===== src/rtl/sc_reg_general_pkg.sv =====
// Shared constants for the general-purpose multi-channel register:
// merge mode encodings and load counter sizing.
package sc_reg_general_pkg;
    localparam logic [1:0] MODE_OR  = 2'b00;
    localparam logic [1:0] MODE_AND = 2'b01;
    localparam logic [1:0] MODE_XOR = 2'b10;
    localparam logic [1:0] MODE_SEL = 2'b11;

    localparam int                    LOAD_CNT_W   = 8;
    localparam logic [LOAD_CNT_W-1:0] LOAD_CNT_MAX = 8'd255;
endpackage


===== src/rtl/sc_reg_general_merge.sv =====
// Combinational reduction of the masked input channels into one word.
module sc_reg_general_merge
    import sc_reg_general_pkg::*;
#(
    parameter int RegGENERAL_DATAWIDTH = 8,
    parameter int RegGENERAL_CHANNELS  = 3
) (
    input  logic [RegGENERAL_CHANNELS*RegGENERAL_DATAWIDTH-1:0] data,
    input  logic [RegGENERAL_CHANNELS-1:0]                      mask,
    input  logic [1:0]                                          mode,
    output logic [RegGENERAL_DATAWIDTH-1:0]                     merged
);
    logic [RegGENERAL_CHANNELS-1:0][RegGENERAL_DATAWIDTH-1:0] chan;
    logic [RegGENERAL_DATAWIDTH-1:0] orAcc, andAcc, xorAcc, selAcc;

    assign chan = data;

    // Walk channels high to low so the lowest enabled index wins the select.
    always_comb begin
        orAcc  = '0;
        andAcc = '1;
        xorAcc = '0;
        selAcc = '0;
        for (int i = RegGENERAL_CHANNELS - 1; i >= 0; i--) begin
            if (mask[i]) begin
                orAcc  = orAcc | chan[i];
                andAcc = andAcc & chan[i];
                xorAcc = xorAcc ^ chan[i];
                selAcc = chan[i];
            end
        end
    end

    always_comb begin
        merged = '0;
        case (mode)
            MODE_OR:  merged = orAcc;
            MODE_AND: merged = (|mask) ? andAcc : '0;
            MODE_XOR: merged = xorAcc;
            MODE_SEL: merged = selAcc;
            default:  merged = '0;
        endcase
    end
endmodule


===== src/rtl/sc_reg_general_multi.sv =====
// Multi-channel loadable/shiftable register with load counter and change pulse.
// Optional registered parity output enabled by SC_REG_GENERAL_MULTI_PARITY_EN.
module sc_reg_general_multi
    import sc_reg_general_pkg::*;
#(
    parameter int RegGENERAL_DATAWIDTH = 8,
    parameter int RegGENERAL_CHANNELS  = 3
) (
    input  logic                                                SC_RegGENERAL_CLOCK_50,
    input  logic                                                SC_RegGENERAL_RESET_InHigh,
    input  logic                                                SC_RegGENERAL_clear_InLow,
    input  logic                                                SC_RegGENERAL_load_InLow,
    input  logic                                                SC_RegGENERAL_shift_InLow,
    input  logic                                                SC_RegGENERAL_serial_In,
    input  logic [1:0]                                          SC_RegGENERAL_mode_InBUS,
    input  logic [RegGENERAL_CHANNELS-1:0]                      SC_RegGENERAL_mask_InBUS,
    input  logic [RegGENERAL_CHANNELS*RegGENERAL_DATAWIDTH-1:0] SC_RegGENERAL_data_InBUS,
    output logic [RegGENERAL_DATAWIDTH-1:0]                     SC_RegGENERAL_data_OutBUS,
    output logic                                                SC_RegGENERAL_loadDone_Out,
    output logic                                                SC_RegGENERAL_changed_Out,
    output logic [LOAD_CNT_W-1:0]                               SC_RegGENERAL_loadCount_OutBUS
`ifdef SC_REG_GENERAL_MULTI_PARITY_EN
    ,
    output logic                                                SC_RegGENERAL_parity_Out
`endif
);
    logic [RegGENERAL_DATAWIDTH-1:0] mergedWord;
    logic [RegGENERAL_DATAWIDTH-1:0] nextData;
    logic                            loadTake;

    sc_reg_general_merge #(
        .RegGENERAL_DATAWIDTH(RegGENERAL_DATAWIDTH),
        .RegGENERAL_CHANNELS (RegGENERAL_CHANNELS)
    ) merge (
        .data  (SC_RegGENERAL_data_InBUS),
        .mask  (SC_RegGENERAL_mask_InBUS),
        .mode  (SC_RegGENERAL_mode_InBUS),
        .merged(mergedWord)
    );

    assign loadTake = SC_RegGENERAL_clear_InLow && !SC_RegGENERAL_load_InLow;

    // clear > load > shift > hold
    always_comb begin
        nextData = SC_RegGENERAL_data_OutBUS;
        if (!SC_RegGENERAL_clear_InLow)
            nextData = '0;
        else if (!SC_RegGENERAL_load_InLow)
            nextData = mergedWord;
        else if (!SC_RegGENERAL_shift_InLow)
            nextData = {SC_RegGENERAL_data_OutBUS[RegGENERAL_DATAWIDTH-2:0], SC_RegGENERAL_serial_In};
    end

    // The stored word doubles as the previous-cycle value for change detection.
    always_ff @(posedge SC_RegGENERAL_CLOCK_50 or posedge SC_RegGENERAL_RESET_InHigh) begin
        if (SC_RegGENERAL_RESET_InHigh) begin
            SC_RegGENERAL_data_OutBUS      <= '0;
            SC_RegGENERAL_loadDone_Out     <= 1'b0;
            SC_RegGENERAL_changed_Out      <= 1'b0;
            SC_RegGENERAL_loadCount_OutBUS <= '0;
        end else begin
            SC_RegGENERAL_data_OutBUS  <= nextData;
            SC_RegGENERAL_changed_Out  <= (nextData != SC_RegGENERAL_data_OutBUS);
            SC_RegGENERAL_loadDone_Out <= loadTake;
            if (!SC_RegGENERAL_clear_InLow)
                SC_RegGENERAL_loadCount_OutBUS <= '0;
            else if (loadTake && SC_RegGENERAL_loadCount_OutBUS != LOAD_CNT_MAX)
                SC_RegGENERAL_loadCount_OutBUS <= SC_RegGENERAL_loadCount_OutBUS + 1'b1;
        end
    end

`ifdef SC_REG_GENERAL_MULTI_PARITY_EN
    always_ff @(posedge SC_RegGENERAL_CLOCK_50 or posedge SC_RegGENERAL_RESET_InHigh) begin
        if (SC_RegGENERAL_RESET_InHigh)
            SC_RegGENERAL_parity_Out <= 1'b0;
        else
            SC_RegGENERAL_parity_Out <= ^nextData;
    end
`else
    // Parity disabled: no port, no state.
`endif
endmodule


===== config.mk =====
export PLATFORM = asap7
export DESIGN_NAME = sc_reg_general_multi
export DESIGN_NICKNAME = d
export VERILOG_FILES = /design/src/rtl/sc_reg_general_pkg.sv /design/src/rtl/sc_reg_general_merge.sv /design/src/rtl/sc_reg_general_multi.sv
export SDC_FILE = /design/constraint.sdc
export NUM_CORES = 1
export LEC_CHECK = 0
export ABC_AREA = 1
export BUFFER_PORTS_ARGS = -buffer_cell BUFx4_ASAP7_75t_R
export CAP_MARGIN = 40
export CORE_MARGIN = 1
export CORE_UTILIZATION = 50
export CORNER = BC
export DETAILED_ROUTE_END_ITERATION = 12
export GPL_TIMING_DRIVEN = 0
export PLACE_DENSITY = 0.74
export SLEW_MARGIN = 20
export SYNTH_ARGS = -nofsm -noshare
export SYNTH_HDL_FRONTEND = slang
export SYNTH_SLANG_ARGS = --single-unit

===== constraint.sdc =====
# times in ps, capacitances in fF
create_clock -name SC_RegGENERAL_CLOCK_50 -period 460 [get_ports SC_RegGENERAL_CLOCK_50]
set_input_delay 138 -clock SC_RegGENERAL_CLOCK_50 [delete_from_list [all_inputs] [get_ports SC_RegGENERAL_CLOCK_50]]
set_output_delay 138 -clock SC_RegGENERAL_CLOCK_50 [all_outputs]
set_load 2 [all_outputs]

==> results of run 1 <==
==> cell usage after synthesis (2+ instances only) <==
| cell | n | area share [%] |
|---|---|---|
| INVx1 | 41 | 4.7 |
| INVx5 | 2 | 0.53 |
| NOR2x2 | 4 | 1.5 |
| NAND3x1 | 10 | 4.2 |
| INVx3 | 2 | 0.38 |
| NAND2x2 | 8 | 3.0 |
| OAI22x1 | 2 | 0.76 |
| DFFASRHQNx1 | 18 | 18 |
| XOR2x1 | 9 | 4.1 |
| AND3x1 | 13 | 3.0 |
| AOI21x1 | 28 | 8.5 |
| OA21x2 | 8 | 2.1 |
| NAND2x1 | 57 | 13 |
| AO21x1 | 11 | 2.5 |
| BUFx6f | 4 | 1.5 |
| INVx2 | 7 | 1.1 |
| NOR3x1 | 3 | 1.3 |
| OAI21x1 | 26 | 7.9 |
| AND2x2 | 10 | 2.3 |
| XOR2x2 | 7 | 2.9 |
| NOR2x1 | 52 | 12 |
==> layer usage <==
| metal | global-route usage, % | part of all wire, % | wire length, um | vias to the layer above |
|---|---|---|---|---|
| M3 | 15.8 | 47 | 335 | 134 |
| M4 | 1.97 | 8.7 | 62 | 18 |
| M7 | 0 | 0 | 0 | - |
| M1 | - | - | - | 1160 |
| M6 | 0 | 0 | 0 | 0 |
| M2 | 19.7 | 42 | 298 | 1534 |
| M5 | 1.53 | 2.5 | 18 | 0 |
==> worst min-delay path by stage <==
stage	end	slack, ps
after global placement	SC_RegGENERAL_loadCount_OutBUS[6]$_DFFE_PP0P_	40
after floorplan	SC_RegGENERAL_loadCount_OutBUS[6]$_DFFE_PP0P_	38
final	SC_RegGENERAL_loadCount_OutBUS[6]$_DFFE_PP0P_	40
after CTS	SC_RegGENERAL_loadCount_OutBUS[6]$_DFFE_PP0P_	40
after global routing	SC_RegGENERAL_loadCount_OutBUS[6]$_DFFE_PP0P_	41
after detailed placement	SC_RegGENERAL_loadCount_OutBUS[6]$_DFFE_PP0P_	40
==> stage by stage <==
| stage | cell area, sq um | utilization (%) | power (uW) | cells |
|---|---|---|---|---|
| 2_1_floorplan | 39.1 | - | 137 | 352 |
| 3_3_place_gp | 45.9 | 61.1 | 163 | 464 |
| 3_5_place_dp | 45.9 | 61.1 | 164 | 464 |
| 4_1_cts | 46.3 | 61.6 | 201 | 468 |
| 5_1_grt | 46.3 | 61.6 | 207 | 468 |
| 6_report | 46.3 | 61.6 | 200 | 468 |
==> cells by family after synthesis <==
group	synth area share [%]
AND/OR/NAND/NOR	41.1
buffers and inverters	9.88
flip-flops	17.8
other	0.114
AO/OA/AOI/OAI	23.2
XOR/XNOR	7.91
==> layout make-up <==
class,instances,share of cell area [%]
tap,64,4.03
inverter,53,5.83
timing repair buffer,48,10.6
buffer,7,2.36
clock buffer,4,0.851
multi-input combinational,256,59.9
sequential,18,14.7
tie,18,1.70
==> worst reg2reg max path, stage delays in order (launching register included) <==
cell and delay, ps:
DFFASRHQNx1 57, NOR2x2 19, AND3x1 25, AND2x2 19, AND3x1 23, AO21x2 24, INVx3 13, NAND3x1 15
INVx1 11, NOR3x1 8
==> flip-flops by register name, indices dropped and copies added, names as in the netlist <==
name,count
SC_RegGENERAL_data_OutBUS,8
SC_RegGENERAL_loadCount_OutBUS,8
SC_RegGENERAL_changed_Out,1
SC_RegGENERAL_loadDone_Out,1
==> power by group <==
group / switching, uW / total (uW) / internal (uW)
Sequential: 3.79 / 46.0 / 42.2
Combinational: 66.4 / 116 / 49.8
Clock: 19.6 / 38.2 / 18.6
==> results.toml, run 1 <==
[worst_setup_path]
r2r-start = "SC_RegGENERAL_loadCount_OutBUS[0]$_DFFE_PP0P_"
worstPathRequired_ps = 481
startpoint = "SC_RegGENERAL_mask_InBUS[0]"
reg2reg_slack_ps = 236
critPathTopFamily = "simple AND/OR/NAND/NOR gates"
path_common_cell = "NAND2x1"
cp_slowest_cell = "BUFx6f"
critical_path.endpoint_type = "flop"
worstPathArrival_ps = 314
worst_path_largest_cell_delay_ps = 23
cp-start-kind = "input pin"
rr_endpoint = "SC_RegGENERAL_loadCount_OutBUS[5]$_DFFE_PP0P_"
worst-path-stages = 14
critPathMaxFanout = 10
critPathBufInv = 4
crit_type = "input pin to flop"
rr_worst_depth = 9
crit_chain = "BUFx4 -> INVx2 -> BUFx6f -> NOR2x2 -> NOR2x1 -> NAND3x1 -> OAI21x1 -> INVx1 -> AOI21x1 -> OAI21x1 -> NAND2x1 -> NAND2x1 -> NOR2x1 -> NAND2x1"
endpoint = "SC_RegGENERAL_changed_Out$_DFF_PP0_"

[yosys]
synthArstFlopShare_pct = 100
synth_ff_type = "DFFASRHQNx1"
syn-instance-count = 335
synth.avg_cell_area_sq_um = 0.115
synth.cell_area_sq_um = 38.4
seq_area_frac_synth_pct = 17.8
synth.distinct_cells = 34
ys_seq_elements = 18
ys_warn_count = 1

[clock_tree]
clk_path_buf_depth = 2
cts_tree = "built"
cts_made_buffers = 3
clkLatencyLatePin_ps = 34
post_cts_resize_count = 0
clock_sinks = 18
cts_root_buffer = "BUFx2"
htree_levels = 1
path_clk_slew_ps = 25
cts_hold_buf = 0
cts_setup_buffers = 0

[timing]
post-route-period-util_pct = 63.7
worst_slack_ps = 167
grt_setup_unrepaired = "false"
tightest_slew_ps = 114
hold_viol_final = 0
slew_headroom_pct = 64.4
fmax_mhz = 3420
period_minus_slack_ps = 293
maxSlewViolCount = 0
timing.hold.ws_ps = 40.1
fin_skew_ps = 2.87
fin_tns_setup_ps = 0
finalSetupViolations = 0

[floorplanning]
io_pins = 53
die_y_um = 10.8
die_w_um = 10.8
num_rows = 32
initial_utilization_pct = 51.1
core-area_sq_um = 75.1
die_area_sq_um = 116

[route]
first_pass_iters = 2
wl_um = 715
drcViolationCount = 0
ant_nets = 0
post_drt_wl_per_cell_um = 1.53
drt_iter0_drc = 27
via_count = 2846
viasPerCell = 6.08

[cells_and_area]
final_cell_mix = "NAND2x1 (57), NOR2x1 (52), BUFx4 (48), INVx1 (41), AOI21x1 (28)"
n_fill_cell = 433
antennaDiodeCount = 0
drive_gt1_share_pct = 28.0
multi_input_area_sq_um = 27.7
fin_nets = 440
seq_area_sq_um = 6.82
layout_commonest_cell = "NAND2x1"
area_growth_pct = 20.6

[power_and_ir_drop]
leakagePower_uw = 0.0275
power_density_mw_per_mm2 = 4330
vdd_drop_max_mv = 1.35

[run]
maxCapViolations = 0

[global_routing]
grt-ovfl-total = 0
grt_pass1_wl_um = 1210
grt_max_degree = 19
grt_pass1_vias = 2703
grtUsageTotal_pct = 8.05

[worst_hold_path]
worstHoldStart = "SC_RegGENERAL_loadCount_OutBUS[6]$_DFFE_PP0P_"
whs_path_depth = 1
hold_class = "flop to flop"

[place]
place_congestion = 0.540
hpwl_um = 612
portBuffers = 48
place_ws_ps = 133

[outcome]
status = "complete, no violations"
No activity file was read; power rests on OpenSTA's default activity.
==> inputs of run 2 (changes only) <==
--- a/config.mk
+++ b/config.mk
@@ -13,7 +13,7 @@
 export CORNER = BC
 export DETAILED_ROUTE_END_ITERATION = 12
 export GPL_TIMING_DRIVEN = 0
-export PLACE_DENSITY = 0.74
+export PLACE_DENSITY = 0.77
 export SLEW_MARGIN = 20
 export SYNTH_ARGS = -nofsm -noshare
 export SYNTH_HDL_FRONTEND = slang
==> constraint.sdc (replaced) <==
# times in ps, capacitances in fF
create_clock -name SC_RegGENERAL_CLOCK_50 -period 260 [get_ports SC_RegGENERAL_CLOCK_50]
set_input_delay 78 -clock SC_RegGENERAL_CLOCK_50 [delete_from_list [all_inputs] [get_ports SC_RegGENERAL_CLOCK_50]]
set_output_delay 78 -clock SC_RegGENERAL_CLOCK_50 [all_outputs]
set_load 2 [all_outputs]
==> run 2 against run 1 <==
  * Wire length increased by 2.9%
  * Die area unchanged
  * Critical path depth unchanged
  * Setup slack got worse by 140 ps
  * Clock skew decreased by 0.46 ps
  * Core utilization unchanged
  * Largest power group unchanged
  * Sequential share of layout area unchanged
  * Register-to-register slack got worse by 200 ps
  * Sequential cell count unchanged
  * Sequential power increased by 77%
  * Global-route usage increased by 0.14 points
  * Power increased by 77%
==> results.toml, run 2 (same netlist as run 1, synthesis figures left out) <==
[outcome]
status = "complete, no violations"

[worst_setup_path]
reg2reg_slack_ps = 35
r2r-start = "SC_RegGENERAL_loadCount_OutBUS[0]$_DFFE_PP0P_"
worstPathRequired_ps = 281
critPathBufInv = 4
critPathTopFamily = "simple AND/OR/NAND/NOR gates"
crit_chain = "BUFx4 -> INVx2 -> BUFx6f -> NOR2x2 -> NOR2x1 -> NAND3x1 -> OAI21x1 -> INVx1 -> AOI21x1 -> OAI21x1 -> NAND2x1 -> NAND2x1 -> NOR2x1 -> NAND2x1"
path_common_cell = "NAND2x1"
critical_path.endpoint_type = "flop"
cp-start-kind = "input pin"
rr_endpoint = "SC_RegGENERAL_loadCount_OutBUS[5]$_DFFE_PP0P_"
crit_type = "input pin to flop"
worst_path_largest_cell_delay_ps = 24
rr_worst_depth = 9
worstPathArrival_ps = 253
cp_slowest_cell = "BUFx6f"
critPathMaxFanout = 10

[timing]
period_minus_slack_ps = 232
tightest_slew_ps = 113
hold_viol_final = 0
slew_headroom_pct = 64.7
fmax_mhz = 4310
timing.hold.ws_ps = 39.9
grt_setup_unrepaired = "false"
fin_tns_setup_ps = 0
post-route-period-util_pct = 89.2
finalSetupViolations = 0
maxSlewViolCount = 0
fin_skew_ps = 2.40

[cells_and_area]
final_cell_mix = "NAND2x1 (57), NOR2x1 (52), BUFx4 (48), INVx1 (41), AOI21x1 (28)"
antennaDiodeCount = 0
postLayoutCellArea_sq_um = 46.3
fin_nets = 440
largest_registers = "SC_RegGENERAL_data_OutBUS: 8 flops, SC_RegGENERAL_loadCount_OutBUS: 8 flops"
drive_gt1_share_pct = 28.0
n_fill_cell = 433
layout_commonest_cell = "NAND2x1"
area_growth_pct = 20.6

[floorplanning]
initial_utilization_pct = 51.1
io_pins = 53
die_y_um = 10.8
die_w_um = 10.8
core-area_sq_um = 75.1
die_area_sq_um = 116
num_rows = 32

[worst_hold_path]
whs_endpoint = "SC_RegGENERAL_loadCount_OutBUS[6]$_DFFE_PP0P_"
worstHoldStart = "SC_RegGENERAL_loadCount_OutBUS[6]$_DFFE_PP0P_"
hold_class = "flop to flop"
whs_path_depth = 1

[clock_tree]
htree_levels = 1
clock_sinks = 18
cts_tree = "built"
cts_made_buffers = 3
cts_hold_buf = 0
path_clk_slew_ps = 24
cts_setup_buffers = 0
clk_path_buf_depth = 2
clkLatencyLatePin_ps = 34
post_cts_resize_count = 0
cts_root_buffer = "BUFx2"

[route]
wl_um = 736
first_pass_iters = 2
via_count = 2861
drcViolationCount = 0
drt_iter0_drc = 24
ant_nets = 0
post_drt_wl_per_cell_um = 1.57
viasPerCell = 6.11

[run]
maxCapViolations = 0

[power_and_ir_drop]
finalPower_uw = 355
vdd_drop_max_mv = 1.83
leakagePower_uw = 0.0275
power_density_mw_per_mm2 = 7660

[global_routing]
grt_pass1_vias = 2787
grtUsageTotal_pct = 8.19
grt_max_degree = 19
grt-ovfl-total = 0
grt_pass1_wl_um = 1220

[place]
place_congestion = 0.545
portBuffers = 48
dpl-instance-area_sq_um = 45.9
hpwl_um = 624
run 2: final cells by class:
cell class                      count  area [sq um]  area share (%)
Clock buffer                        4         0.394           0.851
Buffer                              7          1.09            2.36
Multi-Input combinational cell    256          27.7            59.9
Tie cell                           18         0.787            1.70
Sequential cell                    18          6.82            14.7
Tap cell                           64          1.87            4.03
Timing Repair Buffer               48          4.90            10.6
Inverter                           53          2.70            5.83
run 2: power breakdown:
group	total [uW]	internal, uW	switching [uW]
sequential	81.5	74.7	6.81
clock	67.2	32.9	34.3
combinational	206	88.1	118
run 2: worst max-delay path by stage:
stage	slack, ps	startpoint	cells past startpoint	endpoint
3_3_place_gp	-5	SC_RegGENERAL_mask_InBUS[0]	14	SC_RegGENERAL_changed_Out$_DFF_PP0_
4_1_cts	29	SC_RegGENERAL_mask_InBUS[0]	14	SC_RegGENERAL_changed_Out$_DFF_PP0_
5_1_grt	20	SC_RegGENERAL_mask_InBUS[0]	14	SC_RegGENERAL_changed_Out$_DFF_PP0_
3_5_place_dp	-8	SC_RegGENERAL_mask_InBUS[0]	14	SC_RegGENERAL_changed_Out$_DFF_PP0_
6_report	28	SC_RegGENERAL_mask_InBUS[0]	14	SC_RegGENERAL_changed_Out$_DFF_PP0_
2_1_floorplan	22	SC_RegGENERAL_mask_InBUS[2]	10	SC_RegGENERAL_changed_Out$_DFF_PP0_
run 2: layer usage:
metal | routed length, um | track usage, %
M7 | 0 | 0
M6 | 0 | 0
M5 | 25 | 2.31
M4 | 70 | 2.12
M3 | 359 | 16.9
M2 | 281 | 18.4
run 2: stage by stage:
step | cells | utilization [%] | setup WS, ps
after floorplan | 352 | - | 21.9
after global placement | 464 | 61.1 | -5.18
after detailed placement | 464 | 61.1 | -8.36
after CTS | 468 | 61.6 | 28.5
after global routing | 468 | 61.6 | 19.5
final | 468 | 61.6 | 28.0
==> inputs of run 3 (changes only) <==
--- a/config.mk
+++ b/config.mk
@@ -8,12 +8,14 @@
 export ABC_AREA = 1
 export BUFFER_PORTS_ARGS = -buffer_cell BUFx4_ASAP7_75t_R
 export CAP_MARGIN = 40
+export CELL_PAD_IN_SITES_DETAIL_PLACEMENT = 1
+export CELL_PAD_IN_SITES_GLOBAL_PLACEMENT = 1
 export CORE_MARGIN = 1
-export CORE_UTILIZATION = 50
+export CORE_UTILIZATION = 40
 export CORNER = BC
 export DETAILED_ROUTE_END_ITERATION = 12
 export GPL_TIMING_DRIVEN = 0
-export PLACE_DENSITY = 0.77
+export PLACE_DENSITY_LB_ADDON = 0.1
 export SLEW_MARGIN = 20
 export SYNTH_ARGS = -nofsm -noshare
 export SYNTH_HDL_FRONTEND = slang
==> run 3 against run 2 <==
  * Non-clock buffer count did not move
  * Critical path depth did not move
  * Clock skew fell by 0.52 ps
  * Fmax barely moved
  * Combinational power barely moved
  * First-iteration DRC count fell by 54%
  * Highest routed layer unchanged
==> results.toml, run 3 (same netlist as run 1, synthesis figures left out) <==
[outcome]
status = "complete, no violations"

[worst_setup_path]
worstPathRequired_ps = 282
cp_slowest_cell = "BUFx6f"
critPathMaxFanout = 10
path_common_cell = "NAND2x1"
rr_worst_depth = 9
critical_path.endpoint_type = "flop"
critPathTopFamily = "simple AND/OR/NAND/NOR gates"
critPathBufInv = 4
worst_path_largest_cell_delay_ps = 24
worst-path-stages = 14
crit_chain = "BUFx4 -> INVx2 -> BUFx6f -> NOR2x2 -> NOR2x1 -> NAND3x1 -> OAI21x1 -> INVx1 -> AOI21x1 -> OAI21x1 -> NAND2x1 -> NAND2x1 -> NOR2x1 -> NAND2x1"
worstPathArrival_ps = 254
cp-start-kind = "input pin"
crit_type = "input pin to flop"

[clock_tree]
htree_levels = 1
clkLatencyLatePin_ps = 33
path_clk_slew_ps = 24
clk_path_buf_depth = 2
post_cts_resize_count = 0
cts_made_buffers = 3
cts_tree = "built"
cts_hold_buf = 0
cts_setup_buffers = 0
cts_root_buffer = "BUFx2"
clock_sinks = 18

[floorplanning]
io_pins = 53
die_area_sq_um = 139
num_rows = 35
die_w_um = 11.8
initial_utilization_pct = 41.8
die_y_um = 11.8
core-area_sq_um = 91.9

[timing]
maxSlewViolCount = 0
fmax_mhz = 4310
fin_skew_ps = 1.89
period_minus_slack_ps = 232
hold_viol_final = 0
grt_setup_unrepaired = "false"
tightest_slew_ps = 111
worst_slack_ps = 28.1
slew_headroom_pct = 65.5
post-route-period-util_pct = 89.2
timing.hold.ws_ps = 40.9
fin_tns_setup_ps = 0
finalSetupViolations = 0

[power_and_ir_drop]
clkPwrFrac_pct = 19.1
intPower_uw = 196
seqPwrFrac_pct = 22.9
leakagePower_uw = 0.0275
switching_share_pct = 44.9
vdd_drop_max_mv = 2.89
p_switching_uw = 160
pwr-share-comb_pct = 58.0
power_density_mw_per_mm2 = 7660

[global_routing]
grt_pass1_vias = 2905
grt_max_degree = 19
grt_pass1_wl_um = 1330
m2_usage_pct = 16.3
globalRoutem3Util_pct = 16.2
grt_util_m4_pct = 1.66
grt-ovfl-total = 0
grt-busiest-layer = "M2"
grtUsageTotal_pct = 7.41

[cells_and_area]
antennaDiodeCount = 0
postLayoutCellArea_sq_um = 46.4
final_util_pct = 50.6
layout_commonest_cell = "NAND2x1"
final_cell_mix = "NAND2x1 (57), NOR2x1 (52), BUFx4 (48), INVx1 (41), AOI21x1 (28)"
fin_nets = 440
area_growth_pct = 21.1
largest_registers = "SC_RegGENERAL_data_OutBUS: 8 flops, SC_RegGENERAL_loadCount_OutBUS: 8 flops"
drive_gt1_share_pct = 28.0
seq_area_sq_um = 6.82
multi_input_area_sq_um = 27.7
n_fill_cell = 704

[route]
drt_iter0_drc = 11
via_count = 2780
drcViolationCount = 0
viasPerCell = 5.86
wl_um = 805
post_drt_wl_per_cell_um = 1.70
first_pass_iters = 2
ant_nets = 0

[place]
dpl-instance-area_sq_um = 46.0
portBuffers = 48
place_congestion = 0.531
place_ws_ps = -9.24
hpwl_um = 692

[worst_hold_path]
hold_class = "flop to flop"
whs_path_depth = 1

[run]
maxCapViolations = 0
run 3: power groups by stage:
| stage | combinational, uW | clock [uW] | sequential, uW |
|---|---|---|---|
| 2_1_floorplan | 159 | 0 | 83.1 |
| 3_3_place_gp | 206 | 0 | 83.7 |
| 3_5_place_dp | 208 | 0 | 83.9 |
| 4_1_cts | 208 | 67.7 | 81.7 |
| 5_1_grt | 217 | 70.7 | 82.1 |
| 6_report | 206 | 67.8 | 81.6 |
run 3: final cells by class:
class,instances,area share (%)
Sequential cell,18,14.7
Inverter,53,5.81
Tie cell,18,1.70
Timing Repair Buffer,48,10.5
Tap cell,70,4.40
Multi-Input combinational cell,256,59.7
Buffer,7,2.35
Clock buffer,4,0.848
run 3: path summary, 6_finish.rpt:
| path | startpoint | end | slack [ps] |
|---|---|---|---|
| min in group asynchronous | SC_RegGENERAL_RESET_InHigh | SC_RegGENERAL_changed_Out$_DFF_PP0_ | 71 |
| min | SC_RegGENERAL_loadCount_OutBUS[6]$_DFFE_PP0P_ | SC_RegGENERAL_loadCount_OutBUS[6]$_DFFE_PP0P_ | 41 |
| max | SC_RegGENERAL_mask_InBUS[0] | SC_RegGENERAL_changed_Out$_DFF_PP0_ | 28 |
| max in group asynchronous | SC_RegGENERAL_RESET_InHigh | SC_RegGENERAL_data_OutBUS[5]$_DFF_PP0_ | 169 |
| min reg2reg | SC_RegGENERAL_loadCount_OutBUS[6]$_DFFE_PP0P_ | SC_RegGENERAL_loadCount_OutBUS[6]$_DFFE_PP0P_ | 41 |
| max reg2reg | SC_RegGENERAL_loadCount_OutBUS[0]$_DFFE_PP0P_ | SC_RegGENERAL_loadCount_OutBUS[5]$_DFFE_PP0P_ | 32 |
run 3: per-stage QoR:
step | instances | total power [uW]
after floorplan | 352 | 242
after global placement | 470 | 290
after detailed placement | 470 | 292
after CTS | 474 | 358
after global routing | 474 | 369
final | 474 | 356
run 3: layer usage:
| metal | part of all wire [%] | wire length (um) | vias up |
|---|---|---|---|
| M7 | 0 | 0 | - |
| M6 | 0 | 0 | 0 |
| M5 | 2.7 | 22 | 0 |
| M4 | 6.7 | 54 | 21 |
| M3 | 51 | 408 | 111 |
| M2 | 40 | 319 | 1490 |
| M1 | - | - | 1158 |
